**src/rtl/freq_meas_sequencer_if.sv**
```systemverilog
// Byte-stream link from the measurement sequencer to the UART transmitter.
//
// Signals:
//   tx_data  [7:0]  byte being offered
//   tx_valid        the sequencer has a byte on tx_data
//   tx_ready        the transmitter can take a byte this cycle
//
// Handshake: a byte moves on a clock edge where tx_valid && tx_ready. Once
// tx_valid is raised it stays high, and tx_data stays unchanged, until that
// transfer happens. tx_ready may toggle freely and has no effect while
// tx_valid is low.
//
// Modports: master = sequencer side, slave = transmitter side.
interface freq_meas_sequencer_if;
    logic [7:0] tx_data;
    logic       tx_valid;
    logic       tx_ready;

    modport master (output tx_data, output tx_valid, input tx_ready);
    modport slave  (input tx_data, input tx_valid, output tx_ready);
endinterface

```
**src/rtl/freq_meas_sequencer.sv**
```systemverilog
// Frequency measurement sequencer.
//
// Opens a gate window on the external counter block, waits for the error
// registers to settle, then streams one frame over the byte link:
//   0xA5, then for each channel its error word zero-extended to 32 bits and
//   sent MSB first, then (optional) an XOR checksum of all data bytes.
//
// Optional feature macro: FRAME_CHECKSUM_EN
//   defined   -> a CSUM state appends the XOR of all data bytes (header excluded)
//   undefined -> no checksum logic; the frame ends after the last data byte
//
// Ports:
//   clk_ocxo    reference clock (only clock)
//   rst         synchronous active-high reset
//   start       one-cycle pulse, accepted only while idle
//   cont        level; re-arm the gate automatically after each frame
//   gate_cnt    reference count from the counter block
//   meas_en     enable to the counter block
//   ch_sel      channel index to the external combinational error mux
//   ch_data     selected error word, valid in the same cycle as ch_sel
//   tx          byte stream to the UART transmitter (master side)
//   busy        high in every state except IDLE
//   frame_done  one-cycle pulse at the end of each frame
//   state_dbg   current state encoding for observation
module freq_meas_sequencer #(
    parameter int BIT_CNT       = 29,
    parameter int NUM_CH        = 15,
    parameter int GATE_CYCLES   = 10000000,
    parameter int SETTLE_CYCLES = 16
) (
    input  logic                          clk_ocxo,
    input  logic                          rst,
    input  logic                          start,
    input  logic                          cont,
    input  logic [BIT_CNT-1:0]            gate_cnt,
    output logic                          meas_en,
    output logic [3:0]                    ch_sel,
    input  logic [BIT_CNT-1:0]            ch_data,
    freq_meas_sequencer_if.master         tx,
    output logic                          busy,
    output logic                          frame_done,
    output logic [2:0]                    state_dbg
);

    localparam int         SW         = $clog2(SETTLE_CYCLES + 1);
    localparam logic [SW-1:0] SETTLE_LAST = SW'(SETTLE_CYCLES - 1);
    localparam logic [3:0] LAST_CH    = 4'(NUM_CH - 1);
    localparam logic [7:0] HDR_BYTE   = 8'hA5;

    typedef enum logic [2:0] {
        ST_IDLE   = 3'd0,
        ST_GATE   = 3'd1,
        ST_SETTLE = 3'd2,
        ST_HDR    = 3'd3,
        ST_LOAD   = 3'd4,
        ST_SEND   = 3'd5,
`ifdef FRAME_CHECKSUM_EN
        ST_CSUM   = 3'd6,
`endif
        ST_DONE   = 3'd7
    } state_t;

    state_t        state_q,  state_d;
    logic [3:0]    ch_sel_q, ch_sel_d;
    logic [SW-1:0] settle_q, settle_d;
    logic [1:0]    byte_q,   byte_d;
    logic [31:0]   shift_q,  shift_d;
`ifdef FRAME_CHECKSUM_EN
    logic [7:0]    csum_q,   csum_d;
`endif

    always_ff @(posedge clk_ocxo) begin
        if (rst) begin
            state_q  <= ST_IDLE;
            ch_sel_q <= '0;
            settle_q <= '0;
            byte_q   <= '0;
            shift_q  <= '0;
`ifdef FRAME_CHECKSUM_EN
            csum_q   <= '0;
`endif
        end else begin
            state_q  <= state_d;
            ch_sel_q <= ch_sel_d;
            settle_q <= settle_d;
            byte_q   <= byte_d;
            shift_q  <= shift_d;
`ifdef FRAME_CHECKSUM_EN
            csum_q   <= csum_d;
`endif
        end
    end

    always_comb begin
        state_d     = state_q;
        ch_sel_d    = ch_sel_q;
        settle_d    = settle_q;
        byte_d      = byte_q;
        shift_d     = shift_q;
`ifdef FRAME_CHECKSUM_EN
        csum_d      = csum_q;
`endif
        meas_en     = 1'b1;
        busy        = 1'b1;
        frame_done  = 1'b0;
        tx.tx_valid = 1'b0;
        tx.tx_data  = 8'h00;

        case (state_q)
            ST_IDLE: begin
                meas_en = 1'b0;
                busy    = 1'b0;
                if (start) state_d = ST_GATE;
            end
            ST_GATE: begin
                // Exact match only: an overshooting count parks us here until
                // rst or an externally forced meas_en cycle.
                settle_d = '0;
                if (gate_cnt == BIT_CNT'(GATE_CYCLES)) state_d = ST_SETTLE;
            end
            ST_SETTLE: begin
                if (settle_q == SETTLE_LAST) state_d = ST_HDR;
                else                         settle_d = settle_q + SW'(1);
            end
            ST_HDR: begin
                tx.tx_valid = 1'b1;
                tx.tx_data  = HDR_BYTE;
`ifdef FRAME_CHECKSUM_EN
                csum_d      = '0;
`endif
                if (tx.tx_ready) begin
                    ch_sel_d = '0;
                    state_d  = ST_LOAD;
                end
            end
            ST_LOAD: begin
                // ch_data follows ch_sel combinationally, so it is valid now.
                shift_d = 32'(ch_data);
                byte_d  = '0;
                state_d = ST_SEND;
            end
            ST_SEND: begin
                tx.tx_valid = 1'b1;
                tx.tx_data  = shift_q[31:24];
                if (tx.tx_ready) begin
                    shift_d = {shift_q[23:0], 8'h00};
                    byte_d  = byte_q + 2'd1;
`ifdef FRAME_CHECKSUM_EN
                    csum_d  = csum_q ^ shift_q[31:24];
`endif
                    if (byte_q == 2'd3) begin
                        if (ch_sel_q < LAST_CH) begin
                            ch_sel_d = ch_sel_q + 4'd1;
                            state_d  = ST_LOAD;
                        end else begin
`ifdef FRAME_CHECKSUM_EN
                            state_d  = ST_CSUM;
`else
                            state_d  = ST_DONE;
`endif
                        end
                    end
                end
            end
`ifdef FRAME_CHECKSUM_EN
            ST_CSUM: begin
                tx.tx_valid = 1'b1;
                tx.tx_data  = csum_q;
                if (tx.tx_ready) state_d = ST_DONE;
            end
`endif
            ST_DONE: begin
                // meas_en drops for this single cycle so the counter restarts.
                meas_en    = 1'b0;
                frame_done = 1'b1;
                state_d    = cont ? ST_GATE : ST_IDLE;
            end
            default: begin
                meas_en = 1'b0;
                busy    = 1'b0;
                state_d = ST_IDLE;
            end
        endcase
    end

    assign ch_sel    = ch_sel_q;
    assign state_dbg = state_q;

endmodule

```
**src/flat_wrapper.sv**
```systemverilog
// flat-port wrapper written by rule: the top's interface ports become plain ports
module freq_meas_sequencer_flat 
#(
    parameter int BIT_CNT       = 29,
    parameter int NUM_CH        = 15,
    parameter int GATE_CYCLES   = 10000000,
    parameter int SETTLE_CYCLES = 16
)
  (clk_ocxo, rst, start, cont, gate_cnt, meas_en, ch_sel, ch_data, busy, frame_done, state_dbg, tx_tx_data, tx_tx_valid, tx_tx_ready);
  freq_meas_sequencer_if tx_i ();
  input  logic clk_ocxo;
  input  logic rst;
  input  logic start;
  input  logic cont;
  input  logic [BIT_CNT-1:0] gate_cnt;
  output logic meas_en;
  output logic [3:0] ch_sel;
  input  logic [BIT_CNT-1:0] ch_data;
  output logic busy;
  output logic frame_done;
  output logic [2:0] state_dbg;
  output wire logic [$bits(tx_i.tx_data)-1:0] tx_tx_data;
  output wire logic [$bits(tx_i.tx_valid)-1:0] tx_tx_valid;
  input wire logic [$bits(tx_i.tx_ready)-1:0] tx_tx_ready;
  assign tx_tx_data = tx_i.tx_data;
  assign tx_tx_valid = tx_i.tx_valid;
  assign tx_i.tx_ready = tx_tx_ready;
  freq_meas_sequencer #(.BIT_CNT(BIT_CNT), .NUM_CH(NUM_CH), .GATE_CYCLES(GATE_CYCLES), .SETTLE_CYCLES(SETTLE_CYCLES)) u_core (.clk_ocxo(clk_ocxo), .rst(rst), .start(start), .cont(cont), .gate_cnt(gate_cnt), .meas_en(meas_en), .ch_sel(ch_sel), .ch_data(ch_data), .tx(tx_i), .busy(busy), .frame_done(frame_done), .state_dbg(state_dbg));
endmodule
```
**config.mk**
```make
export PLATFORM = ihp-sg13g2
export DESIGN_NAME = freq_meas_sequencer_flat
export DESIGN_NICKNAME = d
export VERILOG_FILES = /design/src/rtl/freq_meas_sequencer_if.sv /design/src/rtl/freq_meas_sequencer.sv /design/src/flat_wrapper.sv
export SDC_FILE = /design/constraint.sdc
export NUM_CORES = 1
export LEC_CHECK = 0
export BUFFER_PORTS_ARGS = -buffer_cell sg13g2_buf_4
export CAP_MARGIN = 15
export CELL_PAD_IN_SITES_DETAIL_PLACEMENT = 0
export CELL_PAD_IN_SITES_GLOBAL_PLACEMENT = 1
export CORE_MARGIN = 24
export CORE_UTILIZATION = 41
export DETAILED_ROUTE_END_ITERATION = 8
export PLACE_DENSITY_LB_ADDON = 0.12
export SETUP_SLACK_MARGIN = 0.2
export SYNTH_ARGS = -nofsm -noshare
export SYNTH_HDL_FRONTEND = slang
export SYNTH_SLANG_ARGS = --single-unit
```
**constraint.sdc**
```tcl
create_clock -name clk_ocxo -period 1.6 [get_ports clk_ocxo]
set_clock_uncertainty 0.15 [all_clocks]
set_input_delay 0 -clock clk_ocxo [delete_from_list [all_inputs] [get_ports clk_ocxo]]
set_output_delay 0 -clock clk_ocxo [all_outputs]
set_load 0.01 [all_outputs]
```
==> results.ini, run 1 <==
[outcome]
outcome = complete, no violations

[placed_design]
globalplace.congestion = 0.518
io_buffers = 81
postPlaceCellArea_um2 = 6210
place_ws_ns = 0.259
hpwl_um = 8750

[logic_synthesis]
synth_area_um2 = 4640
synth_cell_types = 33
synth-compound-area-share = 0.0933
ys.warnings.count = 1
yosysSeqAreaShare = 0.485
ys_ff_latch = 46
synth-simple-area-share = 0.276
synth_ff_type = dfrbpq_1
synthMuxAreaShare = 0.0821
syn_inst = 292
avgSynthCellArea_um2 = 15.9
synth_xor_area_frac = 0.0125
synth_comb_area_leader = simple AND/OR/NAND/NOR gates

[setup_path]
r2r-start = u_core.state_dbg[2]
required_ns = 1.53
cp-start-kind = flip-flop
r2r-end = u_core.shift_q[9]
ff2ff_setup_slack_ns = 0.30
crit_buf_inv = 2
critPathMaxFanout = 8
arrival_ns = 1.24
slowest_stage = dfrbpq_1
setup.worst_path.class = flip-flop to flip-flop
cp_cell_sequence = buf_1 -> nand2b_2 -> a21oi_2 -> buf_2 -> nor2_1 -> nor3_1
cp_num_cells = 6
crit_family = buffers and inverters
critPathCaptureType = flip-flop
max_stage_delay_ns = 0.22
reg2regPathDepth = 6

[hold_path]
hold_depth = 5
min_from = gate_cnt[16]
holdPathEnd = u_core.state_dbg[1]
min_path_type = primary input to flip-flop

[clock_tree]
clkTransAtPathRegs_ns = 0.05
numClockSinks = 46
clockBufferDepth = 2
cts_tree = built
htree_levels = 3
clock_latency_ns = 0.22
cts_root_buf = buf_4
cts_made_buffers = 9

[timing]
setup_viol_count_final = 0
fin_crit_ns = 1.30
max_freq_ghz = 0.767
worst_slack_ns = 0.296
slew_headroom = 0.892
finalSetupTns_ns = 0
rsz0062_at_grt = yes
tightest_slew_ns = 0.270
period_share = 0.815
hold_viol_final = 0
drv_fanout = 0
report.final.slew_viol_count = 0

[die]
die_w_um = 154
ios = 82
core_area_um2 = 10800
std_cell_rows = 27
start_util = 0.429
die_area_um2 = 23800
taps = 0
die_h_um = 154

[drt]
drtIter0Drc = 116
drc = 0
firstDrtPassIters = 4
routed_wl_um = 10900
vias = 2502
drtAntennaViolNets = 0
viasPerCell = 5.22
wl_per_cell_um = 22.7

[global_route]
globalRouteOverflowTotal = 0
antenna_found_initial = 0
grt_max_degree = 9
gr-usage-all-layers = 0.0641
first_global_vias = 2673
grt_pass1_wl_um = 17200

[finish]
n_antenna_cell = 0
fin_nets = 542
syn2layout_area_growth_pct = 49.6
fill_cells = 577
design_area_um2 = 6950
layout-drive-gt1-share = 0.217

[power]
power_density_nw_per_um2 = 374
ir_drop_mv = 3.65
p_leak_nw = 286

[flow_run]
cap_violations = 0

## per-layer routing
layer / track usage / up-vias / routed length (um) / share of wire
Metal5: 0 / - / 0 / 0
Metal4: 0 / 0 / 337 / 0.031
Metal3: 0.0878 / 40 / 4030 / 0.37
Metal2: 0.179 / 1086 / 6480 / 0.60
Metal1: - / 1376 / - / -
## registers in the layout (all words and copies together) (netlist names)
register          count
u_core.shift_q       32
u_core.settle_q       5
u_core.ch_sel         4
u_core.state_dbg      3
u_core.byte_q         2
## timing repair
action,4_1_cts,5_1_grt
pin swaps,0,3
resized for setup,1,5
gates cloned,0,0
setup buffers,0,1
hold endpoints to repair,42,0
hold buffers,37,0
endpoints found under the setup margin,4,37
## worst max path at each step
stage / startpoint / end / slack, ns
global placement: u_core.state_dbg[2] / u_core.shift_q[17] / 0.30
global route: u_core.state_dbg[2] / u_core.shift_q[9] / 0.17
detailed placement: u_core.state_dbg[2] / u_core.shift_q[9] / 0.26
floorplan: u_core.state_dbg[1] / u_core.ch_sel[2] / 0.44
finish: u_core.state_dbg[2] / u_core.shift_q[9] / 0.30
CTS: u_core.state_dbg[2] / u_core.shift_q[9] / 0.23
## metrics by stage
step           hold WS (ns)  instances  utilization  total power [mW]
2_1_floorplan       -0.0357        337            -              1.90
3_3_place_gp         0.0311        432        0.573              2.10
3_5_place_dp         0.0323        432        0.573              2.11
4_1_cts             0.00601        480        0.643              2.62
5_1_grt              0.0282        479        0.642              2.71
6_report             0.0135        479        0.642              2.60
## layout make-up
| class | count | area (um^2) | area share |
|---|---|---|---|
| clock buffer | 9 | 131 | 0.0188 |
| tie | 46 | 334 | 0.0481 |
| multi-input combinational | 216 | 2160 | 0.311 |
| inverter | 11 | 61.7 | 0.00888 |
| timing repair buffer | 149 | 1990 | 0.287 |
| clock inverter | 2 | 10.9 | 0.00157 |
| sequential | 46 | 2260 | 0.325 |
## power breakdown
part,switching [mW],internal [mW]
Combinational,0.229,0.275
Clock,0.241,0.210
Sequential,0.0271,1.62
Total,0.497,2.10
## logic make-up (layout without fill, tap and decap cells)
logic type / count (synthesis) / after routing
AOI/OAI and AO/OA: 42 / 42
and+or+nand+nor: 149 / 149
buffers and inverters: 29 / 171
DFF: 46 / 46
xor gates and xnor gates: 4 / 4
muxes: 21 / 21
other: 1 / 46
## tightest hold or removal path: cells and delay by family
kind / cells / cell delay (ns)
AOI/OAI and AO/OA: 1 / 0.10
buffers and inverters: 1 / 0.06
and+or+nand+nor: 3 / 0.19
## cell usage after synthesis, drive strengths merged, types with 7 or more instances
cell type	number	area share
a21oi	14	0.029
a22oi	14	0.033
buf	18	0.036
inv	11	0.013
mux2	21	0.082
nand2	8	0.013
dfrbpq	46	0.49
nand3	8	0.016
nor2	70	0.11
nand2b	7	0.016
nor3	29	0.058
o21ai	10	0.020
## cell usage in the layout, fill, tap and decap left out, types with 4 or more instances in the layout
| cell type | instances |
|---|---|
| a21oi_1 | 13 |
| a221oi_1 | 4 |
| a22oi_1 | 14 |
| and2_1 | 5 |
| buf_1 | 29 |
| buf_2 | 4 |
| buf_4 | 90 |
| dfrbpq_1 | 45 |
| dlygate4sd3_1 | 35 |
| inv_1 | 12 |
| mux2_1 | 21 |
| nand2_1 | 8 |
| nand2b_1 | 5 |
| nand3_1 | 8 |
| nand4_1 | 4 |
| nor2_1 | 68 |
| nor3_1 | 28 |
| nor4_1 | 6 |
| o21ai_1 | 10 |
| tiehi | 46 |
No activity file was read; power rests on OpenSTA's default activity.
==> inputs of run 2 (changes only) <==
==> constraint.sdc (replaced) <==
create_clock -name clk_ocxo -period 1.3 [get_ports clk_ocxo]
set_clock_uncertainty 0.15 [all_clocks]
set_input_delay 0 -clock clk_ocxo [delete_from_list [all_inputs] [get_ports clk_ocxo]]
set_output_delay 0 -clock clk_ocxo [all_outputs]
set_load 0.01 [all_outputs]
==> results.ini, run 2 (same netlist as run 1, synthesis figures left out) <==
[outcome]
outcome = complete, no violations

[finish]
fill_cells = 502  ; -13%
largest_register_ffs = 32  ; unchanged
layout_commonest_cell = buf_4
final_cell_mix = buf_4, nor2_1, buf_1, tiehi, dfrbpq_1
layout-drive-gt1-share = 0.322  ; +0.105
n_antenna_cell = 0  ; unchanged
fin_nets = 586  ; +8.1%
top_register = u_core.shift_q
syn2layout_area_growth_pct = 67.8

[timing]
period_share = 0.964  ; +0.149
max_freq_ghz = 0.798  ; +4.0%
hold_viol_final = 0  ; unchanged
tightest_slew_ns = 0.217  ; -0.0530 ns
fin_hold_ws_ns = 0.0770  ; +0.0634 ns
worst_slack_ns = 0.0463  ; -0.250 ns
rsz0062_at_grt = yes
fin_crit_ns = 1.25  ; -0.0505 ns
report.final.slew_viol_count = 0  ; unchanged
drv_fanout = 0  ; unchanged
slew_headroom = 0.914  ; +0.0211
setup_viol_count_final = 0  ; unchanged

[power]
ir_drop_mv = 5.96  ; +63%
internal-power_mw = 2.80  ; +33%
swShare = 0.212  ; +0.0206
combPwrFrac = 0.252  ; +0.058
p_seq_frac = 0.571  ; -0.062
p_switching_mw = 0.752  ; +51%
clkPwrFrac = 0.176  ; +0.002
p_leak_nw = 256  ; -10%
power_density_nw_per_um2 = 456  ; +22%

[drt]
firstDrtPassIters = 4  ; unchanged
vias = 2756  ; +10%
drc = 0  ; unchanged
drtIter0Drc = 210  ; +81%
viasPerCell = 5.22  ; about the same
routed_wl_um = 12000  ; +10%
drtAntennaViolNets = 0  ; unchanged
wl_per_cell_um = 22.7  ; about the same

[clock_tree]
cts_made_buffers = 9  ; unchanged
clock_latency_ns = 0.23  ; about the same
htree_levels = 3  ; unchanged
numClockSinks = 46  ; unchanged
cts_root_buf = buf_4
clockBufferDepth = 2  ; unchanged
clkTransAtPathRegs_ns = 0.05  ; about the same
cts_tree = built

[global_route]
first_global_vias = 2878  ; +7.7%
grt_pass1_wl_um = 18600  ; +8.2%
antenna_found_initial = 0  ; unchanged
globalRouteOverflowTotal = 0  ; unchanged
gr-usage-all-layers = 0.0685  ; +0.00442
grt_max_degree = 9  ; unchanged

[placed_design]
io_buffers = 81  ; unchanged
globalplace.congestion = 0.595  ; +15%
place_ws_ns = 0.0146  ; -0.244 ns
hpwl_um = 8720  ; -0.41%

[setup_path]
cp-start-kind = flip-flop
required_ns = 1.25  ; -0.28 ns
critPathMaxFanout = 6  ; -2
arrival_ns = 1.21  ; -0.03 ns
critPathCaptureType = flip-flop
setup.worst_path.class = flip-flop to flip-flop

[die]
start_util = 0.429  ; unchanged
std_cell_rows = 27  ; unchanged
ios = 82  ; unchanged
taps = 0  ; unchanged
die_area_um2 = 23800  ; unchanged
die_h_um = 154  ; unchanged
core_area_um2 = 10800  ; unchanged
die_w_um = 154  ; unchanged

[flow_run]
cap_violations = 0  ; unchanged

[hold_path]
min_path_type = primary input to flip-flop

run 2: worst paths after layout:
kind	from	slack, ns	end	cells after the start
setup reg to reg	u_core.state_dbg[0]	0.05	u_core.settle_q[4]	10
setup / recovery	u_core.state_dbg[0]	0.05	u_core.settle_q[4]	10
hold / removal	gate_cnt[17]	0.08	u_core.state_dbg[0]	5
hold reg to reg	u_core.shift_q[27]	0.16	u_core.shift_q[27]	2
run 2: power groups by stage:
stage,sequential [mW],clock (mW),combinational [mW]
global route,2.03,0.705,0.975
CTS,2.03,0.650,0.803
finish,2.03,0.627,0.897
floorplan,2.04,0,0.307
global placement,2.05,0,0.545
detailed placement,2.05,0,0.550
run 2: layout make-up:
class	instances	area [um^2]	area share
Timing Repair Buffer	193	2620	0.336
Multi-Input combinational cell	216	2310	0.296
Sequential cell	46	2270	0.291
Tie cell	46	334	0.0428
Clock buffer	14	167	0.0214
Inverter	11	83.5	0.0107
Clock inverter	2	10.9	0.00140
run 2: critical path, stage by stage, from the launching register on:
cell and delay [ns]:
dfrbpq_2 0.23, buf_8 0.09, nand2b_2 0.07, buf_1 0.08, buf_1 0.07, buf_1 0.07
buf_1 0.07, buf_2 0.08, buf_1 0.07, o21ai_1 0.06, a21oi_1 0.08
run 2: repair_timing:
action | CTS | global route
pin swaps | 22 | 21
resized for setup | 58 | 30
endpoints found under the hold margin | 41 | 0
gates cloned | 0 | 0
hold buffers | 33 | 0
setup endpoints to repair | 56 | 58
setup buffers | 39 | 7
run 2: layer usage:
metal | wire, um | vias up | track usage
Metal1 | - | 1471 | -
Metal4 | 410 | 2 | 0
Metal5 | 5 | - | 0
Metal2 | 6210 | 1215 | 0.174
Metal3 | 5340 | 68 | 0.108
run 2: stage by stage:
stage	cell area [um^2]	setup TNS, ns	utilization	total power [mW]	cells
floorplan	4980	0	-	2.35	337
global placement	6250	0	0.577	2.60	433
detailed placement	6250	0	0.577	2.60	433
CTS	7540	0	0.696	3.48	521
global route	7790	-0.0166	0.720	3.71	528
finish	7790	0	0.720	3.55	528
==> inputs of run 3 (changes only) <==
--- a/config.mk
+++ b/config.mk
@@ -9,6 +9,7 @@
 export CAP_MARGIN = 15
 export CELL_PAD_IN_SITES_DETAIL_PLACEMENT = 0
 export CELL_PAD_IN_SITES_GLOBAL_PLACEMENT = 1
+export CORE_ASPECT_RATIO = 1.4
 export CORE_MARGIN = 24
 export CORE_UTILIZATION = 41
 export DETAILED_ROUTE_END_ITERATION = 8
==> results.ini, run 3 (same netlist as run 1, synthesis figures left out) <==
[finish]
fin_nets = 598  ; +2.0%
utilization = 0.771  ; +0.0511
layout_commonest_cell = buf_4
top_register = u_core.shift_q
layout-drive-gt1-share = 0.354  ; +0.0317
final_cell_mix = buf_4, nor2_1, dlygate4sd3_1, tiehi, buf_1
syn2layout_area_growth_pct = 80.3
n_antenna_cell = 0  ; unchanged
largest_register_ffs = 32  ; unchanged

[global_route]
grt_use_metal2 = 0.211  ; +0.0376
first_global_vias = 2865  ; -0.45%
use_metal4 = 0.00360  ; +0.00360
antenna_found_initial = 0  ; unchanged
grt_pass1_wl_um = 19400  ; +3.9%
metal3_usage = 0.0905  ; -0.0173
top_usage_layer = Metal2
gr-usage-all-layers = 0.0726  ; +0.00406
grt_max_degree = 9  ; unchanged
globalRouteOverflowTotal = 0  ; unchanged

[die]
ios = 82  ; unchanged
std_cell_rows = 32  ; +19%
die_w_um = 138  ; -11%
core_area_um2 = 10900  ; +0.29%
start_util = 0.428  ; -0.00122
die_area_um2 = 24000  ; +0.61%
taps = 0  ; unchanged
die_h_um = 174  ; +13%

[setup_path]
arrival_ns = 1.17  ; -0.04 ns
setup.worst_path.class = flip-flop to flip-flop
ff2ff_setup_slack_ns = 0.08  ; +0.03 ns
reg2regPathDepth = 7  ; -3
r2r-start = u_core.state_dbg[2]
critPathCaptureType = flip-flop
r2r-end = u_core.shift_q[22]
critPathMaxFanout = 7  ; +1
cp-start-kind = flip-flop
required_ns = 1.24  ; about the same

[placed_design]
hpwl_um = 9050  ; +3.8%
io_buffers = 81  ; unchanged
globalplace.congestion = 0.504  ; -15%

[clock_tree]
clkTransAtPathRegs_ns = 0.05  ; about the same
clock_latency_ns = 0.23  ; about the same
cts_tree = built
cts_root_buf = buf_4
numClockSinks = 46  ; unchanged
cts_made_buffers = 9  ; unchanged
htree_levels = 3  ; unchanged
clockBufferDepth = 2  ; unchanged

[drt]
drtIter0Drc = 168  ; -20%
wl_per_cell_um = 24.5  ; +8.0%
firstDrtPassIters = 4  ; unchanged
routed_wl_um = 13200  ; +10%
viasPerCell = 5.28  ; +1.1%
drc = 0  ; unchanged
vias = 2849  ; +3.4%
drtAntennaViolNets = 0  ; unchanged

[power]
p_leak_nw = 233  ; -9.2%
ir_drop_mv = 4.85  ; -19%
power_density_nw_per_um2 = 417  ; -8.5%

[hold_path]
min_path_type = primary input to flip-flop
min_from = cont
holdPathEnd = u_core.state_dbg[0]
hold_depth = 5  ; unchanged

[timing]
setup_viol_count_final = 0  ; unchanged
rsz0062_at_grt = yes
fin_crit_ns = 1.22  ; -0.0291 ns
tightest_slew_ns = 0.218  ; +0.00159 ns
hold_viol_final = 0  ; unchanged
report.final.slew_viol_count = 0  ; unchanged
fin_hold_ws_ns = 0.0247  ; -0.0522 ns
max_freq_ghz = 0.817  ; +2.4%
drv_fanout = 0  ; unchanged
period_share = 0.942  ; -0.0224
slew_headroom = 0.913  ; about the same

[outcome]
outcome = complete, no violations

[flow_run]
cap_violations = 0  ; unchanged

-- run 3: cell types whose count changed in the layout (fill, tap and decap cells not counted), sizes merged --
cell,change
buf,-10
dlygate4sd3,+15
dlygate4sd2,+7
-- run 3: how the worst max path moves through the flow --
| stage | startpoint | endpoint | slack, ns | cells after the start |
|---|---|---|---|---|
| floorplan | u_core.state_dbg[1] | u_core.ch_sel[2] | 0.17 | 5 |
| global placement | u_core.state_dbg[2] | u_core.shift_q[13] | 0.07 | 6 |
| detailed placement | u_core.state_dbg[2] | u_core.shift_q[10] | 0.03 | 6 |
| CTS | u_core.state_dbg[2] | tx_tx_data[6] | 0.11 | 6 |
| global route | u_core.state_dbg[2] | u_core.byte_q[1] | -0.0004 | 7 |
| finish | u_core.state_dbg[2] | u_core.shift_q[22] | 0.08 | 7 |
-- run 3: cell type report --
cell class              count  area (um^2)
repair buffers            205         3080
fillers                   463         2490
multi-input cells         216         2450
flip-flops and latches     46         2270
tie cells                  46          334
clock buffers              14          167
inverters                  11         65.3
clock inverters             2         10.9
-- run 3: metal layers --
layer / wire (um) / share of wire
Metal2: 8070 / 0.61
Metal3: 4560 / 0.34
Metal4: 576 / 0.044
Metal5: 10 / 0.00076
-- run 3: metrics by stage --
stage                     std cells  power (mW)  setup slack, ns   TNS (ns)  instance area, um^2
after floorplan                 337        2.35            0.170          0                 4980
after global placement          438        2.61           0.0700          0                 6280
after detailed placement        438        2.62           0.0250          0                 6280
after CTS                       524        3.45            0.108          0                 7860
after global routing            540        3.63        -0.000374  -0.000374                 8370
final                           540        3.49           0.0754          0                 8370
-- run 3: report_power, final --
group	switching [mW]	internal (mW)	total [mW]
clock network	0.338	0.303	0.641
registers	0.0270	1.99	2.02
logic	0.369	0.465	0.834
-- run 3: what timing repair did --
action | 4_1_cts | 5_1_grt
endpoints found under the hold margin | 46 | 0
hold buffers | 55 | 0
setup buffers | 15 | 16
resized for setup | 66 | 61
endpoints found under the setup margin | 56 | 56
pin swaps | 13 | 28
-- run 3: critical path, cell delays in order, from the launching register on --
cell and delay (ns):
dfrbpq_2 0.22, nand3b_1 0.16, buf_8 0.14, buf_8 0.08, buf_16 0.07, mux2_1 0.12
nor2_1 0.03, nor3_1 0.10
